<file path="config.mk">
export PLATFORM = ihp-sg13g2
export DESIGN_NAME = branch_pc_unit_flat
export DESIGN_NICKNAME = d
export VERILOG_FILES = /design/src/rtl/branch_pc_unit_pkg.sv /design/src/rtl/branch_pc_unit_if.sv /design/src/rtl/branch_pc_unit_target_gen.sv /design/src/rtl/branch_pc_unit.sv /design/src/flat_wrapper.sv
export SDC_FILE = /design/constraint.sdc
export NUM_CORES = 1
export LEC_CHECK = 0
export BUFFER_PORTS_ARGS = -buffer_cell sg13g2_buf_2
export CAP_MARGIN = 40
export CORE_MARGIN = 20
export CORE_UTILIZATION = 35
export CTS_BUF_LIST = sg13g2_buf_8 sg13g2_buf_16
export CTS_CLUSTER_SIZE = 4
export DETAILED_ROUTE_END_ITERATION = 7
export PLACE_DENSITY_LB_ADDON = 0.05
export REMOVE_ABC_BUFFERS = 1
export SYNTH_ARGS = -nofsm -noshare
export SYNTH_HDL_FRONTEND = slang
export SYNTH_SLANG_ARGS = --single-unit
export TNS_END_PERCENT = 30
</file>
<file path="constraint.sdc">
create_clock -name clk -period 3.5 [get_ports clk]
set_input_delay 0.35 -clock clk [delete_from_list [all_inputs] [get_ports clk]]
set_output_delay 0.35 -clock clk [all_outputs]
set_load 0.005 [all_outputs]
</file>
<file path="src/rtl/branch_pc_unit_pkg.sv">
// Shared datapath constants and the PC-stage state type for the RV32I core.
package RISCV_PKG;

    localparam int REG_WIDTH = 32;
    localparam logic [REG_WIDTH-1:0] PC_STEP = 32'd4;

    typedef enum logic [1:0] {
        BOOT,
        RUN,
        HALT
    } pc_state_t;

endpackage

</file>
<file path="src/rtl/branch_pc_unit_if.sv">
// Fetch-address handshake between the PC stage and instruction memory.
interface branch_pc_unit_if;

    logic [RISCV_PKG::REG_WIDTH-1:0] PC;
    logic                            FetchValid;
    logic                            FetchReady;

    modport master (output PC, FetchValid, input FetchReady);
    modport slave  (input PC, FetchValid, output FetchReady);

endinterface

</file>
<file path="src/rtl/branch_pc_unit_target_gen.sv">
// Control-flow target selection with JALR > JAL > branch priority and alignment check.
module branch_target_gen
    import RISCV_PKG::*;
(
    input  logic                 valid,
    input  logic                 branch,
    input  logic                 jump,
    input  logic                 jump_reg,
    input  logic                 one,
    input  logic [REG_WIDTH-1:0] alu_output,
    input  logic [REG_WIDTH-1:0] ex_pc,
    input  logic [REG_WIDTH-1:0] immediate,
    output logic                 taken,
    output logic [REG_WIDTH-1:0] target,
    output logic                 misaligned
);

    always_comb begin
        // NOTE: target gets a default before the override so no latch is inferred.
        target = ex_pc + immediate;
        if (jump_reg) begin
            target = alu_output & ~32'h1;
        end
    end

    assign taken      = valid & (jump_reg | jump | (branch & one));
    assign misaligned = taken & target[1];

endmodule

</file>
<file path="src/rtl/branch_pc_unit.sv">
// Architectural PC register, BOOT/RUN/HALT sequencing and redirect/flush generation.
module branch_pc_unit
    import RISCV_PKG::*;
#(
    parameter logic [REG_WIDTH-1:0] RESET_PC = 32'h0000_0000
) (
    input  logic                    clk,
    input  logic                    rst_n,
    input  logic                    Valid,
    input  logic                    Branch,
    input  logic                    Jump,
    input  logic                    JumpReg,
    input  logic                    ONE,
    input  logic [REG_WIDTH-1:0]    ALUOutput,
    input  logic [REG_WIDTH-1:0]    ExPC,
    input  logic [REG_WIDTH-1:0]    Immediate,
    input  logic                    Stall,
    branch_pc_unit_if.master        fetch,
    output logic [REG_WIDTH-1:0]    LinkAddr,
    output logic                    Flush,
    output logic                    MisalignErr,
    output logic [REG_WIDTH-1:0]    BadAddr
);

    pc_state_t            state;
    logic [REG_WIDTH-1:0] pc_q;
    logic                 taken;
    logic                 misaligned;
    logic [REG_WIDTH-1:0] target;
    logic                 running;

    branch_target_gen u_target_gen (
        .valid      (Valid),
        .branch     (Branch),
        .jump       (Jump),
        .jump_reg   (JumpReg),
        .one        (ONE),
        .alu_output (ALUOutput),
        .ex_pc      (ExPC),
        .immediate  (Immediate),
        .taken      (taken),
        .target     (target),
        .misaligned (misaligned)
    );

    assign running     = (state == RUN);
    assign Flush       = running & taken;
    assign MisalignErr = running & misaligned;
    assign LinkAddr    = ExPC + PC_STEP;

    assign fetch.PC         = pc_q;
    assign fetch.FetchValid = running;

    // NOTE: rst_n is absent from the sensitivity list, so reset is synchronous;
    // all state uses non-blocking assignments so every register sees pre-edge values.
    always_ff @(posedge clk) begin
        if (!rst_n) begin
            state   <= BOOT;
            pc_q    <= RESET_PC;
            BadAddr <= '0;
        end else begin
            case (state)
                BOOT: state <= RUN;
                RUN: begin
                    if (taken) begin
                        // A redirect overrides stall and backpressure; misaligned targets halt fetch.
                        if (misaligned) begin
                            BadAddr <= target;
                            state   <= HALT;
                        end else begin
                            pc_q <= target;
                        end
                    end else if (fetch.FetchReady && !Stall) begin
                        pc_q <= pc_q + PC_STEP;
                    end
                end
                HALT:    state <= HALT;
                default: state <= BOOT;
            endcase
        end
    end

endmodule

</file>
<file path="src/flat_wrapper.sv">
// flat-port wrapper written by rule: the top's interface ports become plain ports
module branch_pc_unit_flat import RISCV_PKG::*;
#(
    parameter logic [REG_WIDTH-1:0] RESET_PC = 32'h0000_0000
)
  (clk, rst_n, Valid, Branch, Jump, JumpReg, ONE, ALUOutput, ExPC, Immediate, Stall, LinkAddr, Flush, MisalignErr, BadAddr, fetch_PC, fetch_FetchValid, fetch_FetchReady);
  branch_pc_unit_if fetch_i ();
  input  logic clk;
  input  logic rst_n;
  input  logic Valid;
  input  logic Branch;
  input  logic Jump;
  input  logic JumpReg;
  input  logic ONE;
  input  logic [REG_WIDTH-1:0] ALUOutput;
  input  logic [REG_WIDTH-1:0] ExPC;
  input  logic [REG_WIDTH-1:0] Immediate;
  input  logic Stall;
  output logic [REG_WIDTH-1:0] LinkAddr;
  output logic Flush;
  output logic MisalignErr;
  output logic [REG_WIDTH-1:0] BadAddr;
  output wire logic [$bits(fetch_i.PC)-1:0] fetch_PC;
  output wire logic [$bits(fetch_i.FetchValid)-1:0] fetch_FetchValid;
  input wire logic [$bits(fetch_i.FetchReady)-1:0] fetch_FetchReady;
  assign fetch_PC = fetch_i.PC;
  assign fetch_FetchValid = fetch_i.FetchValid;
  assign fetch_i.FetchReady = fetch_FetchReady;
  branch_pc_unit #(.RESET_PC(RESET_PC)) u_core (.clk(clk), .rst_n(rst_n), .Valid(Valid), .Branch(Branch), .Jump(Jump), .JumpReg(JumpReg), .ONE(ONE), .ALUOutput(ALUOutput), .ExPC(ExPC), .Immediate(Immediate), .Stall(Stall), .fetch(fetch_i), .LinkAddr(LinkAddr), .Flush(Flush), .MisalignErr(MisalignErr), .BadAddr(BadAddr));
endmodule
</file>
==> impl_metrics.ini, run 1 <==
[yosys]
synthTopCellsByArea = dfrbpq_1 (28%), o21ai_1 (9.4%), xnor2_1 (7.7%), nand2_1 (7.0%), a21oi_1 (5.8%)
syn_area_um2 = 11480
syn_area_per_cell_um2 = 12.51
synth_seq_cells = 66
synth_cells = 918
yosysUniqueCellTypes = 34
synth_most_common_cell = o21ai_1
synthFlopType = dfrbpq_1
synth_top_cell_area_share = 0.2817
synth.yosys.seq_area_share = 0.2817
yosys_warnings = 1
synth_common_cells = o21ai_1 (119), nand2_1 (110), nor2_1 (78)
synth_top_area_cell = dfrbpq_1

[die]
die_w_um = 221.1
dieArea_um2 = 48890
core_um2 = 32060
initial_core_util = 0.3580
row_count = 47
fp.dieH_um = 221.1
io_pins = 204
nWellTaps = 0

[detailed_routing]
dr.pass1.iters = 4
first_iter_violations = 212
drcViolationCount = 0
vias_per_cell = 5.747
wire_per_inst_um = 27.31
postRouteAntennaNets = 0
vias = 6776
wl_um = 32200

[sta]
rsz0062_at_grt = false
hold_viol_final = 0
fanout_violations = 1
tightest_slew_ns = 0.5374
clock.fmax_mhz = 310.4
setup_tns_ns = 0
drv_slew = 0
min_period_ns = 3.222
slew_headroom = 0.7857
finalWorstSetupSlack_ns = 0.2782
finClkSkew_ns = 0.002814
setup_violations = 0
finalCritPeriodShare = 0.9205

[global_route]
grt_first_pass_wirelength_um = 48140
grt_start_max_net_pins = 17
first_global_vias = 6998
grt_overflow_total = 0
grt_usage = 0.08706
antenna_found_initial = 0

[critical_path]
r2r_slack_ns = 0.94
critPathSlowestCell = and4_1
path_cells = buf_2 > and4_2 > and3_1 > and4_1 > and4_2 > nand4_1 > nor3_2 > and4_1 > and4_2 > and3_1 > nand4_1 > xnor2_1 > buf_2
r2r-end = u_core.fetch.PC[30]
crit_start = ExPC[3]
reg2regPathDepth = 11
worst-setup-path-type = in -> out
endpoint_kind = output pin
worstPathMaxFanout = 8
worstPathRequired_ns = 3.15
crit_arrival_ns = 2.87
slowest_delay_ns = 0.28
r2r_start = u_core.fetch.PC[2]
endpoint = LinkAddr[31]
critPathMostFrequentCell = and4_2
cp-start-kind = primary input

[place]
dp_hpwl_um = 26720
dp_slack_ns = 0.1952
gp_congestion = 0.5616
io_buffers = 202

[status]
violations = max-fanout violations
status = finished, violations left

[finish]
diodes = 0
drive_gt1_frac = 0.1900
area_growth_pct = 23.01
fillers = 2122
fin_nets = 1272

[run]
maxCapViolCount = 0

[clock_network]
cts_tree = done
clk_latency_ns = 0.29
postCtsHoldBufs = 0
root_buffer = buf_8
postCtsSetupBuffers = 0
cts_buffers = 17
cts_max_level = 4
clk_pin_slew_ns = 0.03
cts_resized = 0
clock_sinks = 66
clockBufferDepth = 2

[hold_path]
min_path_type = in -> reg

[pwr]
power_density_nw_per_um2 = 179.2
ir_worst_vdd_mv = 3.311
leakagePower_uw = 1.169
-- cell families (layout without fill, tap and decap cells) --
| family | Yosys count | count (layout) | share of synthesized area |
|---|---|---|---|
| simple gates | 371 | 371 | 0.2782 |
| xor+xnor | 89 | 89 | 0.1125 |
| buf+inv | 130 | 326 | 0.09642 |
| mux | 6 | 6 | 0.009484 |
| other cells | 1 | 66 | 0.0006323 |
| compound gates | 255 | 255 | 0.2211 |
| flops | 66 | 66 | 0.2817 |
-- worst max-delay path: cells and delay by family --
family	cells	cell delay, ns
simple gates	10	2.21
buf+inv	2	0.19
xor+xnor	1	0.12
-- metal layers --
| metal | global-route usage | vias up | routed length (µm) |
|---|---|---|---|
| Metal1 | - | 3633 | - |
| Metal2 | 0.1988 | 3081 | 15930 |
| Metal3 | 0.1538 | 60 | 15980 |
| Metal4 | 0 | 2 | 284 |
| Metal5 | 0 | - | 2 |
-- layout make-up --
cell class / count / area [µm²] / area share
multi-input cells: 721 / 7132 / 0.5051
flip-flops and latches: 66 / 3233 / 0.2290
repair buffers: 264 / 2283 / 0.1616
clock buffers: 17 / 749.3 / 0.05306
tie cells: 66 / 479.0 / 0.03392
inverters: 31 / 168.7 / 0.01195
clock inverters: 14 / 76.20 / 0.005396
-- placed cells by master, fill, tap and decap left out, types with 23 or more instances in the layout --
cell type	n
a21oi_1	74
tiehi	66
inv_1	45
a22oi_1	23
xor2_1	28
nand2_1	110
a221oi_1	23
dfrbpq_1	66
nor3_1	37
xnor2_1	61
buf_1	62
nand3_1	34
nor2_1	78
buf_2	202
o21ai_1	119
-- how the worst min path moves through the flow --
stage / cells past startpoint / from / endpoint
4_1_cts: 3 / ALUOutput[30] / u_core.BadAddr[30]
3_5_place_dp: 2 / u_core.fetch.PC[1] / u_core.fetch.PC[1]
2_1_floorplan: 1 / u_core.state[1] / u_core.state[0]
3_3_place_gp: 2 / u_core.fetch.PC[1] / u_core.fetch.PC[1]
6_report: 3 / ALUOutput[30] / u_core.BadAddr[30]
5_1_grt: 3 / ALUOutput[30] / u_core.BadAddr[30]
-- registers in the layout, summed over array words and instances (netlist names) --
| register | flops |
|---|---|
| u_core.state | 2 |
| u_core.fetch.PC | 32 |
| u_core.BadAddr | 32 |
-- power by group --
group	switching, µW	total [µW]	internal (µW)
logic	270	455	185
registers	15.0	1080	1060
clock network	304	1000	695
-- metrics by stage --
step	hold WS, ns	total power (µW)	utilization	instance area, µm²	cells
floorplan	0.2493	1327	-	11010	884
global placement	0.2666	1543	0.4147	13300	1148
detailed placement	0.2681	1544	0.4147	13300	1148
CTS	0.2589	2556	0.4404	14120	1179
global route	0.2706	2647	0.4404	14120	1179
finish	0.2807	2531	0.4404	14120	1179
No activity file was read; power rests on OpenSTA's default activity.
==> run 2, diff against run 1 <==
- GPL_TIMING_DRIVEN: unset -> 0
==> run 2 against run 1 <==
The run still ends with max-fanout violations unresolved. Via count up 0.81%. Clock skew up 0.0014 ns. Register-to-register slack worse by 0.04 ns. Routed wire length up 5.6%. Sequential cell count unchanged. Hold slack worse by 0.0078 ns. Global-route usage up 0.49 points.
==> impl_metrics.ini, run 2 (same netlist as run 1, synthesis figures left out) <==
[critical_path]
critPathSlowestCell = and4_2
path_buf_inv = 4
cp-start-kind = primary input
crit_arrival_ns = 2.91
worstPathRequired_ns = 3.15
critPathMostFrequentCell = and4_2
worstPathMaxFanout = 8
path_cells = buf_2 > buf_1 > and4_2 > and3_1 > and4_1 > and4_2 > nand4_1 > buf_2 > nor3_2 > and4_2 > and4_2 > and3_1 > nand4_1 > xnor2_1 > buf_2
r2r_start = u_core.fetch.PC[2]
slowest_delay_ns = 0.27
r2r_slack_ns = 0.90
endpoint_kind = output pin
path_delay_family = simple AND/OR/NAND/NOR gates
worst-setup-path-type = in -> out
r2r-end = u_core.fetch.PC[30]
cp_num_cells = 15
reg2regPathDepth = 11

[die]
initial_core_util = 0.3580
die_w_um = 221.1
nWellTaps = 0
core_um2 = 32060
io_pins = 204
fp.dieH_um = 221.1
row_count = 47
dieArea_um2 = 48890

[clock_network]
clk_pin_slew_ns = 0.03
clk_latency_ns = 0.30
cts_tree = done
clockBufferDepth = 2
cts_buffers = 17
root_buffer = buf_8
cts_max_level = 4
clock_sinks = 66

[sta]
setup_tns_ns = 0
rsz0062_at_grt = false
setup_violations = 0
drv_slew = 0
hold_viol_final = 0
slew_headroom = 0.7233
finalWorstSetupSlack_ns = 0.2424
fanout_violations = 1
clock.fmax_mhz = 307.0
finalCritPeriodShare = 0.9307
tightest_slew_ns = 0.6937
finClkSkew_ns = 0.004214
min_period_ns = 3.258

[place]
dp_hpwl_um = 28390
dp_slack_ns = -0.5883
placed_cell_area_um2 = 13350
gp_congestion = 0.5619
post-place-cells = 1155
io_buffers = 202

[global_route]
antenna_found_initial = 0
grt_usage = 0.09200
first_global_vias = 7064
grt_start_max_net_pins = 17
grt_overflow_total = 0
grt_first_pass_wirelength_um = 50000

[pwr]
ir_worst_vdd_mv = 5.725
leakagePower_uw = 1.166
power_density_nw_per_um2 = 178.8

[finish]
diodes = 0
area_growth_pct = 23.53
drive_gt1_frac = 0.1966
instances_no_fill = 1185
final_cell_mix = buf_2 (209), o21ai_1 (119), nand2_1 (110), nor2_1 (78), a21oi_1 (74)
finalCoreUtilization = 0.4423
final_area_um2 = 14180
fin_nets = 1278
final_common_cell = buf_2

[hold_path]
min_path_type = reg -> reg
hp-start = u_core.fetch.PC[1]
hold_end = u_core.fetch.PC[1]
holdPathStages = 2

[detailed_routing]
wl_um = 34010
vias_per_cell = 5.765
postRouteAntennaNets = 0
vias = 6831
first_iter_violations = 255
drcViolationCount = 0
wire_per_inst_um = 28.70
dr.pass1.iters = 4

[status]
status = finished, violations left
violations = max-fanout violations

[run]
maxCapViolCount = 0
## run 2: worst max path at each step
stage / slack, ns / to / startpoint
final: 0.24 / LinkAddr[31] / ExPC[4]
after global routing: 0.01 / LinkAddr[31] / ExPC[4]
after CTS: 0.04 / LinkAddr[31] / ExPC[2]
after detailed placement: -0.59 / u_core.BadAddr[29] / JumpReg
after global placement: -2.22 / u_core.BadAddr[15] / JumpReg
after floorplan: 0.48 / u_core.BadAddr[14] / JumpReg
## run 2: worst min-delay path: cells and delay by family (launching register included)
| family | cells | cell delay, ns |
|---|---|---|
| buf+inv | 1 | 0.03 |
| flops | 1 | 0.17 |
| simple gates | 1 | 0.03 |
## run 2: layout make-up
class,count,area (µm²)
Fill cell,2139,17880
Multi-Input combinational cell,721,7134
Sequential cell,66,3233
Timing Repair Buffer,270,2339
Clock buffer,17,749.3
Tie cell,66,479.0
Inverter,31,170.6
Clock inverter,14,76.20
## run 2: what timing repair did
item                       CTS  global route
pin swaps                    0             1
setup buffers                0             1
setup endpoints to repair   16            13
hold buffers                 0             0
resized for setup            4             4
## run 2: power breakdown
part,switching [µW],internal [µW]
registers,14.6,1060
logic,278,187
clock network,298,695
total,591,1940
## run 2: stage by stage
stage	power [µW]	hold WS (ns)
floorplan	1327	0.2493
global placement	1531	0.2647
detailed placement	1554	0.2679
CTS	2553	0.2617
global route	2646	0.2651
finish	2535	0.2729
## run 2: layer usage
metal	part of all wire	track usage	vias to the layer above	routed length, µm
Metal4	0.0081	0.0001818	2	277
Metal1	-	-	3650	-
Metal2	0.50	0.2082	3104	16910
Metal5	0.00021	0	-	7
Metal3	0.49	0.1639	75	16810
==> run 3, diff against run 2 <==
- CORE_UTILIZATION: 35 -> 25
==> run 3 against run 2 <==
First-iteration DRC count shrank 6.7%. Hold slack is essentially flat. Worst setup slack gained 0.011 ns. Power grew 0.67%. The run still ends with max-fanout violations unresolved. Combinational power is essentially flat. Die area grew 32%. Sequential cell count is the same. Maximum frequency grew 0.35%. Clock skew grew 0.0071 ns.
==> impl_metrics.ini, run 3 (same netlist as run 1, synthesis figures left out) <==
[status]
status = finished, violations left
violations = max-fanout violations

[critical_path]
cp-start-kind = primary input
r2r_slack_ns = 0.81
crit_start = ExPC[4]
r2r-end = u_core.fetch.PC[30]
endpoint = LinkAddr[31]
slowest_delay_ns = 0.26
r2r_start = u_core.fetch.PC[2]
endpoint_kind = output pin
critPathMostFrequentCell = and4_2
reg2regPathDepth = 11
worstPathRequired_ns = 3.15
crit_arrival_ns = 2.90
worstPathMaxFanout = 8
critPathSlowestCell = and4_1
path_cells = buf_2 > buf_1 > and4_2 > and3_1 > and4_1 > and4_2 > nand4_1 > buf_4 > nor3_2 > and4_1 > and4_2 > and3_1 > nand4_1 > xnor2_1 > buf_2
worst-setup-path-type = in -> out

[sta]
slew_headroom = 0.6563
finalCritPeriodShare = 0.9275
min_period_ns = 3.246
setup_violations = 0
finClkSkew_ns = 0.01130
fanout_violations = 1
hold_viol_final = 0
clock.fmax_mhz = 308.0
finalWorstSetupSlack_ns = 0.2538
drv_slew = 0
tightest_slew_ns = 0.8617
rsz0062_at_grt = false

[finish]
area_growth_pct = 23.82
final_cell_mix = buf_2 (207), o21ai_1 (119), nand2_1 (109), nor2_1 (78), a21oi_1 (74)
fillers = 3122
final_common_cell = buf_2
final_area_um2 = 14210
drive_gt1_frac = 0.1953
fin_nets = 1281
finalCoreUtilization = 0.3194
diodes = 0

[clock_network]
clk_latency_ns = 0.30
clock_sinks = 66
clk_pin_slew_ns = 0.03
cts_max_level = 4
cts_tree = done
clockBufferDepth = 2
postCtsHoldBufs = 0
root_buffer = buf_8
cts_buffers = 17

[die]
row_count = 55
die_w_um = 254.3
io_pins = 204
core_um2 = 44510
dieArea_um2 = 64660
nWellTaps = 0
fp.dieH_um = 254.3
initial_core_util = 0.2579

[pwr]
sw_frac_of_total = 0.2376
seq_power_share = 0.422
comb_power_share = 0.183
power_density_nw_per_um2 = 179.6
p_clk_frac = 0.395
leakagePower_uw = 1.937
ir_worst_vdd_mv = 2.820
power_switching_uw = 606.5
internal_power_uw = 1944

[global_route]
grt_usage = 0.07396
antenna_found_initial = 0
grt_use_metal3 = 0.1318
grt_first_pass_wirelength_um = 53700
metal4_usage = 0
first_global_vias = 7282
grt_overflow_total = 0
grtUsagemetal2 = 0.1673
grt_start_max_net_pins = 17
top_usage_layer = Metal2

[run]
maxCapViolCount = 0

[place]
dp_slack_ns = -0.4070
placed_cell_area_um2 = 13350
io_buffers = 202
gp_congestion = 0.5265
dp_hpwl_um = 30500

[detailed_routing]
vias_per_cell = 5.756
postRouteAntennaNets = 0
wire_per_inst_um = 30.97
wl_um = 36790
drcViolationCount = 0
dr.pass1.iters = 4
vias = 6838
first_iter_violations = 238

[hold_path]
min_path_type = reg -> reg
run 3: per-layer routing:
metal	part of all wire	vias up	wire length, µm
Metal1	-	3651	-
Metal2	0.51	3154	18700
Metal3	0.48	33	17830
Metal4	0.0070	0	259
Metal5	0	-	0
run 3: layout make-up:
type | count | area, µm² | area share
sequential | 66 | 3233 | 0.2275
multi-input combinational | 721 | 7136 | 0.5020
tie | 66 | 479.0 | 0.03370
inverter | 31 | 168.7 | 0.01187
timing repair buffer | 273 | 2371 | 0.1668
clock buffer | 17 | 749.3 | 0.05272
clock inverter | 14 | 76.20 | 0.005361
run 3: worst min path at each step:
stage | startpoint | end | slack (ns) | depth (start not counted)
2_1_floorplan | u_core.state[1] | u_core.state[0] | 0.25 | 1
3_3_place_gp | u_core.fetch.PC[1] | u_core.fetch.PC[1] | 0.27 | 2
3_5_place_dp | u_core.fetch.PC[1] | u_core.fetch.PC[1] | 0.27 | 2
4_1_cts | ALUOutput[30] | u_core.BadAddr[30] | 0.24 | 3
5_1_grt | ALUOutput[30] | u_core.BadAddr[30] | 0.27 | 3
6_report | u_core.fetch.PC[1] | u_core.fetch.PC[1] | 0.27 | 2
run 3: what timing repair did:
item | 4_1_cts | 5_1_grt
setup endpoints to repair | 13 | 5
setup buffers | 2 | 0
gates resized for setup | 5 | 3
cloned | 0 | 0
pin swaps | 1 | 0
run 3: through the flow:
| stage | setup TNS, ns | power [µW] | hold WS, ns | std cells |
|---|---|---|---|---|
| global placement | -95.30 | 1540 | 0.2698 | 1086 |
| detailed placement | -7.335 | 1559 | 0.2651 | 1155 |
| floorplan | 0 | 1327 | 0.2493 | 884 |
| global route | 0 | 2666 | 0.2739 | 1188 |
| CTS | 0 | 2584 | 0.2377 | 1188 |
| finish | 0 | 2552 | 0.2729 | 1188 |
run 3: power by group through the flow:
stage                     clock (µW)  sequential [µW]  combinational [µW]
after global placement             0             1090                 455
after CTS                       1030             1080                 477
after detailed placement           0             1090                 473
after global routing            1060             1080                 530
after floorplan                    0             1080                 245
final                           1010             1080                 467
run 3: critical path: cells and delay by family:
family	cells	cell delay, ns
buffers and inverters	4	0.43
XOR/XNOR	1	0.12
AND/OR/NAND/NOR	10	2.00
